This run uses the ASAP7 PDK with modified .lib files. The gates' delay, capacitance and power values were changed, so the results differ from those of the original ASAP7. The other PDK files (.lef, .gds, wire RC) are unchanged.

===== src/rtl/bithub_link_pkg.sv =====
// bithub_link_pkg: shared state encoding for the link session controller
package bithub_link_pkg;
  localparam int STATE_W = 3;
  typedef enum logic [STATE_W-1:0] {
    S_IDLE    = 3'd0,
    S_ATTEST  = 3'd1,
    S_KEYREQ  = 3'd2,
    S_ACTIVE  = 3'd3,
    S_REKEY   = 3'd4,
    S_LOCKOUT = 3'd5
  } state_t;
endpackage


===== src/rtl/bithub_phase_timer.sv =====
// bithub_phase_timer: free-running phase timer with clear and terminal-count flag
module bithub_phase_timer #(
  parameter int CYC = 1024
) (
  input  logic clk,
  input  logic rst,
  input  logic clr,
  output logic tc
);
  localparam int W = $clog2(CYC);
  logic [W-1:0] cnt;
  // count cycles spent in the current phase, restarting on clear
  always_ff @(posedge clk)
    if (rst || clr) cnt <= '0;
    else cnt <= cnt + W'(1);
  assign tc = cnt == W'(CYC - 1);
endmodule


===== src/rtl/bithub_link_session_ctrl.sv =====
// bithub_link_session_ctrl: session sequencer gating the secure link on HSM handshake state
import bithub_link_pkg::*;
module bithub_link_session_ctrl #(
  parameter int TIMEOUT_CYC  = 1024,
  parameter int MAX_RETRY    = 3,
  parameter int REKEY_PKTS   = 65536,
  parameter int REPLAY_LIMIT = 8
) (
  input  logic        clk,
  input  logic        rst,
  input  logic        gov_enable,
  input  logic        id_ok,
  input  logic        key_ok,
  input  logic        tx_pkt_done,
  input  logic        replay_evt,
  input  logic        rekey_force,
  input  logic        clear_fault,
  output logic        id_req,
  output logic        key_req,
  output logic        key_zeroize,
  output logic        link_en,
  output logic        fault,
  output logic [2:0]  state,
  output logic [1:0]  retry_cnt,
  output logic [15:0] sess_cnt
);
  localparam int PW = $clog2(REKEY_PKTS + 1);
  localparam int RW = $clog2(REPLAY_LIMIT + 1);
  state_t st, st_nxt;
  logic tmr_tc, tmr_clr, retry_hit, sess_inc, zq, clr_cnt;
  logic [1:0] retry_nxt, retry_inc;
  logic [PW-1:0] pkt_cnt, pkt_inc;
  logic [RW-1:0] rpl_cnt, rpl_inc;
  assign retry_inc = retry_cnt + 2'd1;
  assign retry_hit = retry_inc == 2'(MAX_RETRY);
  assign pkt_inc = pkt_cnt + PW'(tx_pkt_done);
  assign rpl_inc = rpl_cnt + RW'(replay_evt);
  assign tmr_clr = (st_nxt != st) || tmr_tc;
  bithub_phase_timer #(.CYC(TIMEOUT_CYC)) u_tmr (
    .clk(clk),
    .rst(rst),
    .clr(tmr_clr),
    .tc (tmr_tc)
  );
  // next-state selection; gov_enable low overrides everything except lockout
  always_comb begin
    st_nxt = st;
    retry_nxt = retry_cnt;
    sess_inc = 1'b0;
    zq = 1'b0;
    clr_cnt = 1'b0;
    case (st)
      S_IDLE:
        if (gov_enable) begin
          st_nxt = S_ATTEST;
          retry_nxt = 2'd0;
        end
      S_ATTEST:
        if (!gov_enable) st_nxt = S_IDLE;
        else if (id_ok) st_nxt = S_KEYREQ;
        else if (tmr_tc) begin
          retry_nxt = retry_inc;
          st_nxt = retry_hit ? S_LOCKOUT : S_ATTEST;
        end
      S_KEYREQ:
        if (!gov_enable) begin
          st_nxt = S_IDLE;
          zq = 1'b1;
        end else if (!id_ok) st_nxt = S_ATTEST;
        else if (key_ok) begin
          st_nxt = S_ACTIVE;
          sess_inc = 1'b1;
          retry_nxt = 2'd0;
          clr_cnt = 1'b1;
        end else if (tmr_tc) begin
          retry_nxt = retry_inc;
          st_nxt = retry_hit ? S_LOCKOUT : S_KEYREQ;
          zq = retry_hit;
        end
      S_ACTIVE: begin
        st_nxt = !gov_enable ? S_IDLE :
                 rpl_inc == RW'(REPLAY_LIMIT) ? S_LOCKOUT :
                 !id_ok ? S_ATTEST :
                 !key_ok ? S_KEYREQ :
                 (pkt_inc == PW'(REKEY_PKTS) || rekey_force) ? S_REKEY : S_ACTIVE;
        zq = st_nxt != S_ACTIVE && st_nxt != S_KEYREQ;
      end
      S_REKEY:
        if (!gov_enable || tmr_tc) begin
          st_nxt = !gov_enable ? S_IDLE : S_LOCKOUT;
          zq = 1'b1;
        end else if (!key_ok) begin
          st_nxt = S_KEYREQ;
          retry_nxt = 2'd0;
        end
      S_LOCKOUT:
        if (clear_fault && !gov_enable) st_nxt = S_IDLE;
      default: st_nxt = S_LOCKOUT;
    endcase
  end
  // state, counters and the zeroize pulse, suppressed if it fired last cycle
  always_ff @(posedge clk)
    if (rst) begin
      st <= S_IDLE;
      retry_cnt <= 2'd0;
      sess_cnt <= 16'd0;
      key_zeroize <= 1'b0;
      pkt_cnt <= '0;
      rpl_cnt <= '0;
    end else begin
      st <= st_nxt;
      retry_cnt <= retry_nxt;
      sess_cnt <= sess_cnt + {15'd0, sess_inc};
      key_zeroize <= zq && !key_zeroize;
      pkt_cnt <= clr_cnt ? '0 : st == S_ACTIVE ? pkt_inc : pkt_cnt;
      rpl_cnt <= clr_cnt ? '0 : st == S_ACTIVE ? rpl_inc : rpl_cnt;
    end
  assign state = st;
  assign id_req = st == S_ATTEST;
  assign key_req = st == S_KEYREQ;
  assign link_en = st == S_ACTIVE;
  assign fault = st == S_LOCKOUT;
endmodule


===== config.mk =====
export PLATFORM = asap7
export DESIGN_NAME = bithub_link_session_ctrl
export DESIGN_NICKNAME = d
export VERILOG_FILES = /design/src/rtl/bithub_link_pkg.sv /design/src/rtl/bithub_phase_timer.sv /design/src/rtl/bithub_link_session_ctrl.sv
export SDC_FILE = /design/constraint.sdc
export NUM_CORES = 1
export LEC_CHECK = 0
export ABC_AREA = 1
export BUFFER_PORTS_ARGS = -buffer_cell BUFx2_ASAP7_75t_R
export CORE_ASPECT_RATIO = 0.75
export CORE_MARGIN = 1.2
export CORE_UTILIZATION = 55
export CORNER = TC
export DETAILED_ROUTE_END_ITERATION = 10
export PLACE_DENSITY = 0.76
export SLEW_MARGIN = 15
export SYNTH_ARGS = -nofsm -noshare
export SYNTH_HDL_FRONTEND = slang
export SYNTH_SLANG_ARGS = --single-unit
export TC_NLDM_LIB_FILES = /design/modified/asap7sc7p5t_AO_RVT_TT_nldm_211120.lib /design/modified/asap7sc7p5t_INVBUF_RVT_TT_nldm_220122.lib /design/modified/asap7sc7p5t_OA_RVT_TT_nldm_211120.lib /design/modified/asap7sc7p5t_SIMPLE_RVT_TT_nldm_211120.lib /design/modified/asap7sc7p5t_SEQ_RVT_TT_nldm_220123.lib

===== constraint.sdc =====
# times in ps, capacitances in fF
create_clock -name clk -period 920 [get_ports clk]
set_input_delay 184 -clock clk [delete_from_list [all_inputs] [get_ports clk]]
set_output_delay 184 -clock clk [all_outputs]
set_load 10 [all_outputs]

===== asap7_excerpts/config.mk =====
# Some lines of asap7/config.mk
# A value set with ?= is a default, which the design's own settings replace.
export DONT_USE_CELLS          = *x1p*_ASAP7* *xp*_ASAP7*
export DONT_USE_CELLS          += SDF* ICG*
export PLACE_DENSITY ?= 0.60
export MIN_ROUTING_LAYER       ?= M2
export MIN_CLK_ROUTING_LAYER   ?= M4
export MAX_ROUTING_LAYER       ?= M7

===== asap7_excerpts/tech.lef =====
# Some lines of asap7/lef/asap7_tech_1x_201209.lef
LAYER M1
  TYPE ROUTING ;
  DIRECTION VERTICAL ;
  PITCH 0.036 ;
  WIDTH 0.018 ;
END M1
LAYER M2
  TYPE ROUTING ;
  DIRECTION HORIZONTAL ;
  WIDTH 0.018 ;
  PITCH 0.045 0.036 ;
END M2
LAYER M3
  TYPE ROUTING ;
  DIRECTION VERTICAL ;
  PITCH 0.036 ;
  WIDTH 0.018 ;
END M3
LAYER M4
  TYPE ROUTING ;
  DIRECTION HORIZONTAL ;
  PITCH 0.048 ;
  WIDTH 0.024 ;
END M4
LAYER M5
  TYPE ROUTING ;
  DIRECTION VERTICAL ;
  PITCH 0.048 ;
  WIDTH 0.024 ;
END M5
LAYER M6
  TYPE ROUTING ;
  DIRECTION HORIZONTAL ;
  PITCH 0.064 ;
  WIDTH 0.032 ;
END M6
LAYER M7
  TYPE ROUTING ;
  DIRECTION VERTICAL ;
  PITCH 0.064 ;
  WIDTH 0.032 ;
  TYPE ROUTING ;
  DIRECTION VERTICAL ;
END M7
# Some lines of asap7/lef/asap7sc7p5t_28_R_1x_220121a.lef
SITE asap7sc7p5t
  CLASS CORE ;
  SIZE 0.054 BY 0.270 ;
END asap7sc7p5t

===== asap7_excerpts/setRC.tcl =====
# Some lines of asap7/setRC.tcl
# kohm/um and fF/um, for estimates until the routed wires are extracted.
set_layer_rc -layer M2 -resistance 4.62311E-02 -capacitance 1.84542E-01
set_layer_rc -layer M3 -resistance 3.63251E-02 -capacitance 1.53955E-01
set_layer_rc -layer M4 -resistance 2.03083E-02 -capacitance 1.89434E-01
set_layer_rc -layer M5 -resistance 1.93005E-02 -capacitance 1.71593E-01
set_layer_rc -layer M6 -resistance 1.18619E-02 -capacitance 1.76146E-01
set_layer_rc -layer M7 -resistance 1.25311E-02 -capacitance 1.47030E-01
set_wire_rc -signal -resistance 3.23151E-02 -capacitance 1.73323E-01
set_wire_rc -clock -resistance 5.13971E-02 -capacitance 1.44549E-01

===== asap7_excerpts/modified/cells.lib =====
/* modified .lib: these are not the original PDK's values */
/* An excerpt, not the whole library; the values are the modified ones that the flow read. Cells:
   for some kinds of gate, the type with the most instances after synthesis of the first run. Some
   cells of the worst setup path after synthesis of the first run are included. Some of that path's
   arcs have their delay table, with only the index points near the path's slews and loads. The
   other tables are samples, cut to their first index points. All files have the units and
   conditions of the first. Everything else is left out. */
/* /design/modified/asap7sc7p5t_AO_RVT_TT_nldm_211120.lib (modified) */
library (asap7sc7p5t_AO_RVT_TT_nldm_211120) {
  delay_model : table_lookup;
  capacitive_load_unit (1,ff);
  leakage_power_unit : "1pW";
  time_unit : "1ps";
  voltage_unit : "1V";
  nom_voltage : 0.7;
  lu_table_template (delay_template_7x7_x1) {
    variable_1 : input_net_transition;
    variable_2 : total_output_net_capacitance;
  }
  cell (AO21x1_ASAP7_75t_R) {
    area : 0.08748;
    leakage_power () {
      value : 166.226;
    }
    pin (Y) {
      direction : output;
      function : "(A1 * A2) + (B)";
      max_capacitance : 46.08;
    }
    pin (A1) {
      direction : input;
      capacitance : 0.772875;
    }
    pin (A2) {
      direction : input;
      capacitance : 0.792328;
    }
    pin (B) {
      direction : input;
      capacitance : 0.793324;
    }
  }
  cell (AOI21x1_ASAP7_75t_R) {
    area : 0.11664;
    pin (Y) {
      direction : output;
      function : "(!A1 * !B) + (!A2 * !B)";
      max_capacitance : 23.04;
      timing () {
        related_pin : "A2";
        timing_sense : negative_unate;
        timing_type : combinational;
        cell_rise (delay_template_7x7_x1) {
          index_1 ("20, 40");
          index_2 ("5.76, 11.52");
          values ( \
            "46.9127, 77.652", \
            "54.2627, 85.0241" \
          );
        }
      }
    }
    pin (A1) {
      direction : input;
      capacitance : 1.5464;
    }
    pin (A2) {
      direction : input;
      capacitance : 1.33897;
    }
    pin (B) {
      direction : input;
      capacitance : 1.57677;
    }
  }
}
/* /design/modified/asap7sc7p5t_INVBUF_RVT_TT_nldm_220122.lib (modified) */
library (asap7sc7p5t_INVBUF_RVT_TT_nldm_211120) {
  lu_table_template (delay_template_7x7_x1) {
    variable_1 : input_net_transition;
    variable_2 : total_output_net_capacitance;
  }
  cell (BUFx2_ASAP7_75t_R) {
    area : 0.0729;
    leakage_power () {
      value : 115.962;
    }
    pin (Y) {
      direction : output;
      function : "A";
      max_capacitance : 92.16;
    }
    pin (A) {
      direction : input;
      capacitance : 0.528936;
    }
  }
  cell (BUFx6f_ASAP7_75t_R) {
    area : 0.1458;
    pin (Y) {
      direction : output;
      function : "A";
      max_capacitance : 184.32;
      timing () {
        related_pin : "A";
        timing_sense : positive_unate;
        timing_type : combinational;
        cell_rise (delay_template_7x7_x1) {
          index_1 ("5, 10");
          index_2 ("5.76, 11.52");
          values ( \
            "15.5705, 19.4402", \
            "17.1411, 21.0164" \
          );
        }
      }
    }
    pin (A) {
      direction : input;
      capacitance : 1.19084;
    }
  }
  cell (INVx1_ASAP7_75t_R) {
    area : 0.04374;
    leakage_power () {
      value : 54.2283;
    }
    pin (Y) {
      direction : output;
      function : "!A";
      max_capacitance : 46.08;
    }
    pin (A) {
      direction : input;
      capacitance : 0.712917;
    }
  }
  cell (INVx2_ASAP7_75t_R) {
    area : 0.05832;
    pin (Y) {
      direction : output;
      function : "!A";
      max_capacitance : 92.16;
      timing () {
        related_pin : "A";
        timing_sense : negative_unate;
        timing_type : combinational;
        cell_fall (delay_template_7x7_x1) {
          index_1 ("5, 10, 20");
          index_2 ("1.44, 2.88, 5.76");
          values ( \
            "8.93003, 12.6697, 20.0458", \
            "11.4032, 15.3494, 22.6344", \
            "14.9683, 20.2447, 28.2465" \
          );
        }
      }
    }
    pin (A) {
      direction : input;
      capacitance : 1.37173;
    }
  }
}
/* /design/modified/asap7sc7p5t_OA_RVT_TT_nldm_211120.lib (modified) */
library (asap7sc7p5t_OA_RVT_TT_nldm_211120) {
  lu_table_template (delay_template_7x7_x1) {
    variable_1 : input_net_transition;
    variable_2 : total_output_net_capacitance;
  }
  cell (OA21x2_ASAP7_75t_R) {
    area : 0.10206;
    leakage_power () {
      value : 261.398;
    }
    pin (Y) {
      direction : output;
      function : "(A1 * B) + (A2 * B)";
      max_capacitance : 92.16;
      timing () {
        related_pin : "A2";
        timing_sense : positive_unate;
        timing_type : combinational;
        cell_fall (delay_template_7x7_x1) {
          index_1 ("5, 10, 20");
          index_2 ("1.44, 2.88, 5.76");
          values ( \
            "29.687, 34.0036, 41.1789", \
            "31.391, 35.7216, 42.879", \
            "35.3293, 39.6583, 46.8339" \
          );
        }
      }
    }
    pin (A1) {
      direction : input;
      capacitance : 0.793198;
    }
    pin (A2) {
      direction : input;
      capacitance : 0.836394;
    }
    pin (B) {
      direction : input;
      capacitance : 0.818895;
    }
  }
}
/* /design/modified/asap7sc7p5t_SIMPLE_RVT_TT_nldm_211120.lib (modified) */
library (asap7sc7p5t_SIMPLE_RVT_TT_nldm_211120) {
  lu_table_template (delay_template_7x7_x1) {
    variable_1 : input_net_transition;
    variable_2 : total_output_net_capacitance;
  }
  power_lut_template (power_template_7x7_x1) {
    variable_1 : input_transition_time;
    variable_2 : total_output_net_capacitance;
  }
  cell (AND3x1_ASAP7_75t_R) {
    area : 0.08748;
    leakage_power () {
      value : 77.5852;
    }
    pin (Y) {
      direction : output;
      function : "(A * B * C)";
      max_capacitance : 46.08;
    }
    pin (A) {
      direction : input;
      capacitance : 0.772579;
    }
    pin (B) {
      direction : input;
      capacitance : 0.72445;
    }
    pin (C) {
      direction : input;
      capacitance : 0.7235;
    }
  }
  cell (AND4x1_ASAP7_75t_R) {
    area : 0.10206;
    pin (Y) {
      direction : output;
      function : "(A * B * C * D)";
      max_capacitance : 46.08;
      timing () {
        related_pin : "B";
        timing_sense : positive_unate;
        timing_type : combinational;
        cell_rise (delay_template_7x7_x1) {
          index_1 ("40, 80, 160");
          index_2 ("0.72, 1.44");
          values ( \
            "35.6354, 39.8292", \
            "42.0412, 46.3338", \
            "51.1618, 55.6198" \
          );
        }
      }
    }
    pin (A) {
      direction : input;
      capacitance : 0.778952;
    }
    pin (B) {
      direction : input;
      capacitance : 0.723803;
    }
    pin (C) {
      direction : input;
      capacitance : 0.719588;
    }
    pin (D) {
      direction : input;
      capacitance : 0.74379;
    }
  }
  cell (NAND2x1_ASAP7_75t_R) {
    area : 0.08748;
    leakage_power () {
      value : 147.802;
    }
    pin (Y) {
      direction : output;
      function : "(!A) + (!B)";
      max_capacitance : 46.08;
      internal_power () {
        related_pin : "B";
        rise_power (power_template_7x7_x1) {
          index_1 ("5, 10");
          index_2 ("0.72, 1.44");
          values ( \
            "0.120215, 0.124997", \
            "0.115486, 0.119232" \
          );
        }
      }
    }
    pin (A) {
      direction : input;
      capacitance : 1.0991;
    }
    pin (B) {
      direction : input;
      capacitance : 1.09927;
    }
  }
  cell (NAND2x2_ASAP7_75t_R) {
    area : 0.1458;
    pin (Y) {
      direction : output;
      function : "(!A) + (!B)";
      max_capacitance : 92.16;
      timing () {
        related_pin : "B";
        timing_sense : negative_unate;
        timing_type : combinational;
        cell_rise (delay_template_7x7_x1) {
          index_1 ("10, 20, 40");
          index_2 ("1.44, 2.88, 5.76, 11.52");
          values ( \
            "11.2216, 14.5468, 20.9524, 33.5934", \
            "14.6614, 18.442, 24.8535, 37.4394", \
            "19.604, 24.6846, 32.7895, 45.7929" \
          );
        }
      }
    }
    pin (A) {
      direction : input;
      capacitance : 2.13348;
    }
    pin (B) {
      direction : input;
      capacitance : 2.26387;
    }
  }
  cell (NOR2x1_ASAP7_75t_R) {
    area : 0.08748;
    leakage_power () {
      value : 74.6771;
    }
    pin (Y) {
      direction : output;
      function : "(!A * !B)";
      max_capacitance : 46.08;
      timing () {
        related_pin : "B";
        timing_sense : negative_unate;
        timing_type : combinational;
        cell_fall (delay_template_7x7_x1) {
          index_1 ("20, 40");
          index_2 ("0.72, 1.44, 2.88");
          values ( \
            "13.7849, 17.5042, 23.4431", \
            "18.0284, 23.0978, 30.9211" \
          );
        }
      }
      internal_power () {
        related_pin : "B";
        rise_power (power_template_7x7_x1) {
          index_1 ("5, 10, 20");
          index_2 ("0.72, 1.44");
          values ( \
            "0.120883, 0.123252", \
            "0.117051, 0.120696", \
            "0.114419, 0.116362" \
          );
        }
      }
    }
    pin (A) {
      direction : input;
      capacitance : 1.2517;
    }
    pin (B) {
      direction : input;
      capacitance : 1.27147;
    }
  }
  cell (OR4x1_ASAP7_75t_R) {
    area : 0.10206;
    leakage_power () {
      value : 100.374;
    }
    pin (Y) {
      direction : output;
      function : "(A) + (B) + (C) + (D)";
      max_capacitance : 46.08;
      timing () {
        related_pin : "A";
        timing_sense : positive_unate;
        timing_type : combinational;
        cell_rise (delay_template_7x7_x1) {
          index_1 ("5, 10");
          index_2 ("0.72, 1.44, 2.88");
          values ( \
            "21.7294, 26.6651, 36.0402", \
            "24.4582, 29.3706, 38.7543" \
          );
        }
      }
    }
    pin (A) {
      direction : input;
      capacitance : 0.61406;
    }
    pin (B) {
      direction : input;
      capacitance : 0.568411;
    }
    pin (C) {
      direction : input;
      capacitance : 0.56421;
    }
    pin (D) {
      direction : input;
      capacitance : 0.584249;
    }
  }
  cell (XOR2x2_ASAP7_75t_R) {
    area : 0.16038;
    leakage_power () {
      value : 337.406;
    }
    pin (Y) {
      direction : output;
      function : "(A * !B) + (!A * B)";
      max_capacitance : 92.16;
      timing () {
        related_pin : "A";
        timing_sense : positive_unate;
        timing_type : combinational;
        when : "!B";
        cell_rise (delay_template_7x7_x1) {
          index_1 ("5, 10, 20");
          index_2 ("1.44, 2.88, 5.76");
          values ( \
            "34.492, 40.3417, 50.3671", \
            "36.2983, 42.1439, 52.1692", \
            "39.6475, 45.4659, 55.4562" \
          );
        }
      }
    }
    pin (A) {
      direction : input;
      capacitance : 0.874795;
    }
    pin (B) {
      direction : input;
      capacitance : 0.923429;
    }
  }
}
/* /design/modified/asap7sc7p5t_SEQ_RVT_TT_nldm_220123.lib (modified) */
library (asap7sc7p5t_SEQ_RVT_TT_nldm_220123) {
  lu_table_template (delay_template_7x7) {
    variable_1 : input_net_transition;
    variable_2 : total_output_net_capacitance;
  }
  power_lut_template (passive_power_template_7x1) {
    variable_1 : input_transition_time;
  }
  cell (DFFHQNx1_ASAP7_75t_R) {
    area : 0.2916;
    leakage_power () {
      value : 220.548;
    }
    pin (QN) {
      direction : output;
      function : "IQN";
      max_capacitance : 46.08;
      timing () {
        related_pin : "CLK";
        timing_sense : non_unate;
        timing_type : rising_edge;
        cell_rise (delay_template_7x7) {
          index_1 ("5, 10");
          index_2 ("0.72, 1.44, 2.88");
          values ( \
            "45.0102, 49.6882, 57.3071", \
            "46.6668, 51.3501, 58.9707" \
          );
        }
      }
    }
    pin (CLK) {
      direction : input;
      capacitance : 0.655136;
      internal_power () {
        when : "(!D * !QN)";
        fall_power (passive_power_template_7x1) {
          index_1 ("5, 10");
          values ( \
            "0.476285, 0.473436" \
          );
        }
      }
    }
    pin (D) {
      direction : input;
      capacitance : 0.771174;
    }
    ff (IQN,IQNN) {
      clocked_on : "CLK";
      next_state : "!D";
    }
  }
}

(results with the modified .lib)
# Yosys cells after proc, flatten, opt, wreduce, memory -nomap -nowiden

Cells that the tools add are included.
Widths: inputs -> output; s select.

Muxes and demuxes: 40
Reduce and logical (&&, ||, !) cells: 13
Add/subtract/negate cells: 5
Equality and inequality tests: 19

Operators with widths:

| operator              | count |
|---|---|
| $mux 3                | 19 |
| $mux 2                | 9 |
| $pmux 3 s6            | 1 |
| $add 17x1->17         | 1 |
| $eq 17x17->1 const B  | 1 |
| $add 16x1->16         | 1 |
| $ne 2x2->1 const B    | 7 |
| $add 10x1->10 const B | 1 |
| $eq 10x10->1 const B  | 1 |
| $mux 1                | 9 |
| $pmux 2 s4            | 1 |
| $reduce_and 8->1      | 1 |
| $eq 3x2->1 const B    | 2 |
| $eq 3x3->1 const B    | 2 |
| $ne 3x2->1 const B    | 2 |
| $add 4x1->4           | 1 |
| $eq 4x4->1 const B    | 1 |
| $logic_or 1x1->1      | 4 |
| $reduce_bool 4->1     | 1 |
| $eq 3x1->1 const B    | 1 |
| $logic_and 1x1->1     | 3 |
| $logic_not 3->1       | 1 |
| $ne 3x3->1            | 1 |
| $pmux 1 s3            | 1 |
| 4 further kinds       | 5 |

Output and inout bits: 26
Register bits after elaboration: 53
Word-level logic and storage cells: 84

# Depth between registers and ports, before layout

Gate-level depths: netlist of the first run.

Depth after elaboration: 12
Depth in mapped cells: 19
Depth with buffers taken out: 18

# By module

Synthesis of the first run repeated with hierarchy kept, for this count alone.

Cells, all modules: 464
Area, all modules: 55.287 um2

Modules (own cells, without submodules):

| module                   | area each (um2) | cells each | times used |
|---|---|---|---|
| bithub_link_session_ctrl | 48.551          | 411        | 1 |
| bithub_phase_timer       | 6.736           | 53         | 1 |

# Least setup slack after synthesis of the first run

No wires, ideal clock.

Kind: input to register
Start: in tx_pkt_done
End: reg u_tmr.cnt[1]
Data arrival time: 588.3 ps
Stages: 17
Path buffers: 1
Setup slack: 311.4 ps
Library setup time: 20.3 ps
Cell sequence: BUFx6f > INVx2 > NOR2x2 > NAND2x2 > NOR2x1 > NAND3x1 > NAND2x1 > NOR2x1 > NAND2x1 > NOR2x2 > NAND2x2 > NAND2x2 > NAND2x2 > NAND2x1 > OA21x2 > AOI21x1 > AND4x1

Word-level cells in the longest chain between the ends: 12

Ends and longest elaborated chain:

| item                   | line                           | text |
|---|---|---|
| start: declaration     | bithub_link_session_ctrl.sv:14 | `input logic tx_pkt_done,` |
| $add 17x1->17          | bithub_link_session_ctrl.sv:36 | `assign pkt_inc = pkt_cnt + PW'(tx_pkt_done);` |
| $eq 17x17->1           | bithub_link_session_ctrl.sv:85 | `(pkt_inc == PW'(REKEY_PKTS) \|\| rekey_force) ? S_REKEY : S_ACTIVE;` |
| $logic_or 1x1->1       | bithub_link_session_ctrl.sv:85 |  |
| $mux 3                 | bithub_link_session_ctrl.sv:85 |  |
| $mux 3                 | bithub_link_session_ctrl.sv:84 | `!key_ok ? S_KEYREQ :` |
| $mux 3                 | bithub_link_session_ctrl.sv:83 | `!id_ok ? S_ATTEST :` |
| $mux 3                 | bithub_link_session_ctrl.sv:82 | `rpl_inc == RW'(REPLAY_LIMIT) ? S_LOCKOUT :` |
| $mux 3                 | bithub_link_session_ctrl.sv:81 | `st_nxt = !gov_enable ? S_IDLE :` |
| $pmux 3 s6             | bithub_link_session_ctrl.sv:52 | `case (st)` |
| $ne 3x3->1             | bithub_link_session_ctrl.sv:38 | `assign tmr_clr = (st_nxt != st) \|\| tmr_tc;` |
| $logic_or 1x1->1       | bithub_link_session_ctrl.sv:38 |  |
| $logic_or 1x1->1       | bithub_phase_timer.sv:14       | `if (rst \|\| clr) cnt <= '0;` |
| end signal: assignment | bithub_phase_timer.sv:15       | `else cnt <= cnt + W'(1);` |
| end: declaration       | bithub_phase_timer.sv:11       | `logic [W-1:0] cnt;` |

Every way passes these cells.
A chain may end at the register's enable or synchronous reset.

# Final worst setup path of the first run

Start: in tx_pkt_done
End: reg u_tmr.cnt[6]

The elaborated chain is that of the path after synthesis.

# Cells and area after synthesis of the first run, for the excerpt's cell types

Cells by type:

| cell             | count | area of all instances (um2) |
|---|---|---|
| NAND2x1          | 67    | 5.861 |
| INVx1            | 62    | 2.712 |
| DFFHQNx1         | 53    | 15.455 |
| NOR2x1           | 43    | 3.762 |
| OA21x2           | 33    | 3.368 |
| AND3x1           | 31    | 2.712 |
| AO21x1           | 22    | 1.925 |
| XOR2x2           | 12    | 1.925 |
| NAND2x2          | 11    | 1.604 |
| AOI21x1          | 11    | 1.283 |
| AND4x1           | 10    | 1.021 |
| BUFx2            | 9     | 0.656 |
| BUFx6f           | 4     | 0.583 |
| INVx2            | 3     | 0.175 |
| OR4x1            | 1     | 0.102 |
| other types (20) | 82    | 10.381 |
| all cells        | 454   | 53.523 |

# Cell delays on the worst setup path before layout of the first run

No wires, ideal clock.

Kind: input to register
Arrival at the input port: 184.0 ps

Arc by arc:

| cell    | pins    | transitions  | slew at the input (ps) | fanout | load capacitance (fF) | arc delay (ps) | arrival at the output (ps) |
|---|---|---|---|---|---|---|---|
| BUFx6f  | A -> Y  | rise -> rise | 0.0                    | 6      | 8.40                  | 15.8           | 199.8 |
| INVx2   | A -> Y  | rise -> fall | 15.1                   | 1      | 2.55                  | 16.8           | 216.6 |
| NOR2x2  | B -> Y  | fall -> rise | 18.6                   | 3      | 4.47                  | 22.1           | 238.7 |
| NAND2x2 | B -> Y  | rise -> fall | 36.4                   | 4      | 4.79                  | 22.2           | 260.9 |
| NOR2x1  | B -> Y  | fall -> rise | 26.7                   | 2      | 2.87                  | 27.9           | 288.8 |
| NAND3x1 | A -> Y  | rise -> fall | 37.9                   | 1      | 1.10                  | 16.1           | 304.9 |
| NAND2x1 | B -> Y  | fall -> rise | 20.3                   | 2      | 2.11                  | 21.4           | 326.2 |
| NOR2x1  | B -> Y  | rise -> fall | 28.7                   | 1      | 1.10                  | 17.9           | 344.1 |
| NAND2x1 | B -> Y  | fall -> rise | 20.5                   | 1      | 2.56                  | 23.5           | 367.6 |
| NOR2x2  | B -> Y  | rise -> fall | 33.2                   | 1      | 2.26                  | 19.4           | 387.0 |
| NAND2x2 | B -> Y  | fall -> rise | 19.6                   | 2      | 3.70                  | 20.1           | 407.1 |
| NAND2x2 | B -> Y  | rise -> fall | 26.4                   | 2      | 3.70                  | 17.4           | 424.5 |
| NAND2x2 | B -> Y  | fall -> rise | 22.4                   | 1      | 1.10                  | 14.3           | 438.8 |
| NAND2x1 | B -> Y  | rise -> fall | 14.7                   | 2      | 1.50                  | 12.9           | 451.7 |
| OA21x2  | A2 -> Y | fall -> fall | 15.5                   | 2      | 2.61                  | 37.1           | 488.7 |
| AOI21x1 | A2 -> Y | fall -> rise | 21.6                   | 10     | 7.23                  | 55.3           | 544.1 |
| AND4x1  | B -> Y  | rise -> rise | 96.7                   | 1      | 0.77                  | 44.3           | 588.3 |

Data arrival time: 588.3 ps
Data required time: 899.7 ps
Setup slack: 311.4 ps

(results with the modified .lib)
==> results of run 1 <==
[where the power goes]
part,switching (uW),leakage (uW),total (uW),internal [uW]
clock,30.6,0.000884,40.8,10.2
combinational,9.00,0.0506,12.1,3.05
sequential,0.793,0.0111,57.5,56.7
total,40.4,0.0627,110,69.9
[cells in the final DEF, fill, tap and decap left out]
master,Yosys,final
NAND2x1,67,67
INVx1,62,62
DFFHQNx1,53,53
NOR2x1,43,43
BUFx2,9,34
OA21x2,33,33
AND3x1,31,31
AND2x2,22,22
AO21x1,22,22
NAND3x1,18,18
XOR2x2,12,12
OAI21x1,11,11
AOI21x1,11,11
NAND2x2,11,11
AND4x1,10,10
BUFx4,0,5
AND3x4,4,4
AND3x2,4,4
INVx2,3,3
NOR2x2,3,3
XNOR2x2,2,2
INVx4,1,2
AND2x4,2,2
OA211x2,2,2
BUFx3,4,2
INVx8,1,1
OR3x1,1,1
INVx5,1,1
NAND3x2,1,1
NOR3x1,1,1
AOI211x1,1,1
OR4x1,1,1
AO32x1,1,1
AND5x1,1,1
AO221x1,1,1
INVx3,0,1
CKINVDCx6p67,0,1
[metal layers]
layer / global-route usage, % / vias to the layer above
M7: 0 / -
M6: 0 / 0
M5: 1.49 / 0
M4: 2.23 / 28
M3: 13.9 / 142
M2: 18.6 / 1921
M1: - / 1501
[worst paths after layout]
kind,startpoint,slack (ps),to
worst min register to register,key_zeroize,58,key_zeroize
worst min-delay path,key_zeroize,58,key_zeroize
worst max register to register,pkt_cnt[0],364,u_tmr.cnt[6]
worst max-delay path,tx_pkt_done,315,u_tmr.cnt[6]
[cell families (layout without fill, tap and decap cells)]
logic type | after synthesis | after routing | share of synthesized area, %
DFF | 53 | 53 | 28.9
and+or+nand+nor | 220 | 220 | 42.0
buffers and inverters | 85 | 112 | 8.99
AOI/OAI and AO/OA | 82 | 82 | 15.9
xor gates and xnor gates | 14 | 14 | 4.20
[state kept, by name (all words and copies together) (netlist names)]
signal and count:
key_zeroize 1, pkt_cnt 17, retry_cnt 2, rpl_cnt 4, sess_cnt 16, state 3, u_tmr.cnt 10
[layout make-up]
class	count	area share, %
clock buffer	5	0.889
clock inverter	3	0.889
inverter	68	5.61
multi-input combinational	316	57.9
sequential	53	26.9
tap	62	3.15
timing repair buffer	36	4.62
[stage by stage]
step	area (sq um)	instances	utilization [%]
3_3_place_gp	56.4	535	59.4
3_5_place_dp	56.4	535	59.4
4_1_cts	57.4	543	60.5
6_report	57.4	543	60.5
2_1_floorplan	53.5	454	-
5_1_grt	57.4	543	60.5
==> results.ini, run 1 <==
[outcome]
status = completed

[sta]
setup_violations = 0
holdWs_ps = 58.1
layout_setup_ws_ps = 315
rsz0062_at_grt = false
fin_skew_ps = 4.97
min_period_over_period_pct = 65.7
tightest_slew_ps = 211
setup_tns_ps = 0
finalHoldViolations = 0
drv_slew = 0
relSlewSlack_pct = 34.2
fin_crit_ps = 605
fmax_mhz = 1650

[clock_network]
cts_htree_levels = 2
clk_path_buf_depth = 2
cts_setup_buffers = 0
clk_latency_ps = 58
clock_sinks = 53
clk_pin_slew_worst_paths_ps = 35
cts_resized = 0
cts_hold_buffers = 0
cts_tree = done
cts_root_buf = BUFx4
cts_buffers = 5

[power]
power_density_nw_per_um2 = 1920
vdd_drop_max_uv = 885
power_uw = 110
leakage_uw = 0.0627

[route]
drt_iter0_markers = 63
wire_per_inst_um = 1.66
ant_nets = 0
top_layer = M5
vias = 3592
firstDrtPassIters = 4
route.m3.wl_um = 414
drcViolationCount = 0
routed_wirelength_um = 903
dr_wl_m4_um = 61
m2_length_um = 408
via_per_inst = 6.62

[die]
die_height_um = 10.9
pin_count = 35
die_width_um = 13.8
start_util_pct = 56.4
core_sq_um = 94.9
die_area_sq_um = 151
num_rows = 31

[worst_hold_path]
min_path_type = reg2reg
holdPathStages = 1

[final_layout]
num_antenna_cells = 0
nNetsFinal = 489
nFillCells = 522
final-seq-area_sq_um = 15.5
area_growth_pct = 7.27
multi_input_area_sq_um = 33.3
drive_above_1_share_pct = 30.4

[critical_path]
cp_num_cells = 17
critical_path_class = in2reg
crit_fanout = 10
startpoint_type = primary input
end_kind = flip-flop
reg2regPathDepth = 17
path_delay_family = simple AND/OR/NAND/NOR gates
crit_chain = BUFx2, INVx2, NOR2x2, NAND2x2, NOR2x1, NAND3x1, NAND2x1, NOR2x1, NAND2x1, NOR2x2, NAND2x2, NAND2x2, NAND2x2, NAND2x1, OA21x2, AOI21x1, AND4x1
cp.arrival_ps = 648
crit_slowest_cell = AOI21x1
required_ps = 963
cpPeakStageDelay_ps = 62
critPathBufInv = 2
crit_path_frequent_cell = NAND2x2

[synth]
syn_nets = 463
synth.largest_area_cell = DFFHQNx1
syn_area_sq_um = 53.5
synth_top_area_share_pct = 28.9
ys_seq_area_share_pct = 28.9
ys_warn_count = 1
synth_async_sr_flop_share_pct = 0
synth_ff_type = DFFHQNx1
yosysUniqueCellTypes = 35
ys_top_cells_by_area = DFFHQNx1, NAND2x1, NOR2x1, OA21x2, NAND3x1
ys_seq_elements = 53
avgSynthCellArea_sq_um = 0.118
synth.most_common_cell = NAND2x1
synthTopCellsByCount = NAND2x1, INVx1, DFFHQNx1, NOR2x1, OA21x2
synth_cells = 454

[place]
place.detailed.hpwl_um = 697
gp_congestion = 0.544
dp_slack_ps = 254
place.port_buffers = 34

[global_route]
grt_max_degree = 30
grt_pass1_wl_mm = 1.51
grt-ovfl-total = 0
grt_util_all_layers_pct = 7.45
first_global_vias = 3395

[flow_run]
maxCapViolations = 0

Note: power is estimated with default switching activity, not from simulation.
==> run 2: changes to the inputs <==
==> constraint.sdc (replaced) <==
# times in ps, capacitances in fF
create_clock -name clk -period 608 [get_ports clk]
set_input_delay 121.6 -clock clk [delete_from_list [all_inputs] [get_ports clk]]
set_output_delay 121.6 -clock clk [all_outputs]
set_load 10 [all_outputs]
(results with the modified .lib)
==> run 2 against run 1 <==
Against the previous run:
- global-route usage about the same
- register-to-register slack got worse by 300 ps
- non-clock buffer count is 3 higher
- first-iteration DRC count grew 13%
- largest cell class unchanged
- largest power group unchanged
==> results.ini, run 2 (same netlist as run 1, synthesis figures left out) <==
[outcome]
status = completed  ; unchanged

[critical_path]
cp.arrival_ps = 589  ; was 648 ps
timing.rr.start = pkt_cnt[0]  ; unchanged
crit_slowest_cell = DFFHQNx1  ; was AOI21x1
end_kind = flip-flop  ; unchanged
r2r_slack_ps = 62  ; was 364 ps
reg2regPathDepth = 17  ; unchanged
crit_chain = INVx5, AND3x4, NAND2x1, NOR2x1, NAND2x1, NAND2x1, NOR2x1, AND3x1, NAND2x2, NAND3x1, NAND2x1, NAND2x1, NAND2x1, NAND2x1, NAND2x1, NAND2x2, AND4x1  ; was BUFx2, INVx2, NOR2x2, NAND2x2, NOR2x1, NAND3x1, NAND2x1, NOR2x1, NAND2x1, NOR2x2, NAND2x2, NAND2x2, NAND2x2, NAND2x1, OA21x2, AOI21x1, AND4x1
startpoint_type = flip-flop  ; was primary input
crit_path_frequent_cell = NAND2x1  ; was NAND2x2
cpPeakStageDelay_ps = 82  ; was 62 ps
r2r-end = u_tmr.cnt[0]  ; was u_tmr.cnt[6]
critical_path_class = reg2reg  ; was in2reg
crit_fanout = 10  ; unchanged
required_ps = 651  ; was 963 ps

[route]
routed_wirelength_um = 900  ; was 903 um
drcViolationCount = 0  ; unchanged
via_per_inst = 6.61  ; was 6.62
ant_nets = 0  ; unchanged
vias = 3600  ; was 3,592
firstDrtPassIters = 3  ; was 4
wire_per_inst_um = 1.65  ; was 1.66 um
drt_iter0_markers = 71  ; was 63

[final_layout]
reg_top3 = pkt_cnt: 17 flops, sess_cnt: 16 flops, u_tmr.cnt: 10 flops  ; unchanged
nNetsFinal = 492  ; was 489
largest_register = pkt_cnt  ; unchanged
nFillCells = 517  ; was 522
num_antenna_cells = 0  ; unchanged
final-seq-area_sq_um = 15.5  ; unchanged
largest_register_ffs = 17  ; unchanged
layout_commonest_cell = NAND2x1  ; unchanged
design_area_sq_um = 57.3  ; was 57.4 sq um
final_cell_mix = NAND2x1, INVx1, DFFHQNx1, NOR2x1, BUFx2  ; unchanged
area_growth_pct = 7.11  ; was 7.27%
multi_input_area_sq_um = 33.3  ; unchanged
drive_above_1_share_pct = 30.6  ; was 30.4%

[global_route]
m2_usage_pct = 19.1  ; was 18.6%
grt.busiest_layer = M2  ; unchanged
grt_util_all_layers_pct = 7.46  ; was 7.45%
first_global_vias = 3422  ; was 3,395
grt-ovfl-total = 0  ; unchanged
grt_use_m4_pct = 2.33  ; was 2.23%
grt_max_degree = 22  ; was 30
grt_pass1_wl_mm = 1.50  ; was 1.51 mm
grt_use_m3_pct = 13.3  ; was 13.9%

[sta]
fmax_mhz = 1830
rsz0062_at_grt = false  ; unchanged
holdWs_ps = 57.2  ; was 58.1 ps
relSlewSlack_pct = 54.1  ; was 34.2%
fin_crit_ps = 546
finalHoldViolations = 0  ; unchanged
drv_slew = 0  ; unchanged
min_period_over_period_pct = 89.8
setup_tns_ps = 0  ; unchanged
fin_skew_ps = 4.64  ; was 4.97 ps
setup_violations = 0  ; unchanged
tightest_slew_ps = 147  ; was 211 ps

[clock_network]
clk_path_buf_depth = 2  ; unchanged
cts_resized = 0  ; unchanged
cts_hold_buffers = 0  ; unchanged
cts_htree_levels = 2  ; unchanged
cts_tree = done  ; unchanged
cts_buffers = 5  ; unchanged
clock_sinks = 53  ; unchanged
cts_setup_buffers = 0  ; unchanged
cts_root_buf = BUFx4  ; unchanged
clk_latency_ps = 57  ; was 58 ps
clk_pin_slew_worst_paths_ps = 32  ; was 35 ps

[die]
core_sq_um = 94.9  ; unchanged
num_rows = 31  ; unchanged
pin_count = 35  ; unchanged
die_area_sq_um = 151  ; unchanged
die_height_um = 10.9  ; unchanged
die_width_um = 13.8  ; unchanged
start_util_pct = 56.4  ; unchanged

[place]
place.detailed.hpwl_um = 712  ; was 697 um
place.port_buffers = 34  ; unchanged
gp_congestion = 0.528  ; was 0.544
dpl_cell_area_sq_um = 56.7  ; was 56.4 sq um

[worst_hold_path]
hold-path-endpoint = key_zeroize  ; unchanged
holdPathStages = 1  ; unchanged
min_path_type = reg2reg  ; unchanged
min_from = key_zeroize  ; unchanged

[flow_run]
maxCapViolations = 0  ; unchanged

[power]
vdd_drop_max_uv = 1100  ; was 885 uV
leakage_uw = 0.0628  ; was 0.0627 uW
power_density_nw_per_um2 = 2840  ; was 1920 nW/um^2
power_uw = 163  ; was 110 uW

==> run 2: worst max-delay path by stage <==
stage | cells after the start | startpoint | endpoint
6_report | 17 | pkt_cnt[0] | u_tmr.cnt[0]
5_1_grt | 17 | pkt_cnt[0] | u_tmr.cnt[4]
4_1_cts | 17 | pkt_cnt[0] | u_tmr.cnt[0]
3_5_place_dp | 19 | tx_pkt_done | u_tmr.cnt[0]
3_3_place_gp | 19 | tx_pkt_done | u_tmr.cnt[9]
2_1_floorplan | 17 | tx_pkt_done | u_tmr.cnt[1]
==> run 2: final cells by class <==
type | count | share of cell area [%]
Inverter | 68 | 5.62
Timing Repair Buffer | 39 | 5.09
Sequential cell | 53 | 27.0
Clock buffer | 5 | 0.890
Clock inverter | 2 | 0.280
Tap cell | 62 | 3.15
Multi-Input combinational cell | 316 | 58.0
==> run 2: routing by layer <==
layer,vias up,routed length [um]
M1,1506,-
M2,1917,401
M3,148,396
M4,29,80
M5,0,22
M6,0,0
M7,-,0
==> run 2: report_power, final <==
group          internal (uW)  switching, uW
clock network           14.5           42.5
registers               85.8           1.21
logic                   4.86           13.7
==> run 2: worst max-delay path, delay by kind of cell (launching register included) <==
kind          cells  cell delay, ps
buf+inv           1              35
simple gates     16             411
flops             1              82
==> run 2: stage by stage <==
stage          std cells  utilization (%)  worst slack (ps)
3_3_place_gp         538             59.7              20.4
5_1_grt              545             60.4              38.6
4_1_cts              545             60.4              62.7
6_report             545             60.4              62.2
2_1_floorplan        454                -              61.8
3_5_place_dp         538             59.7              12.2
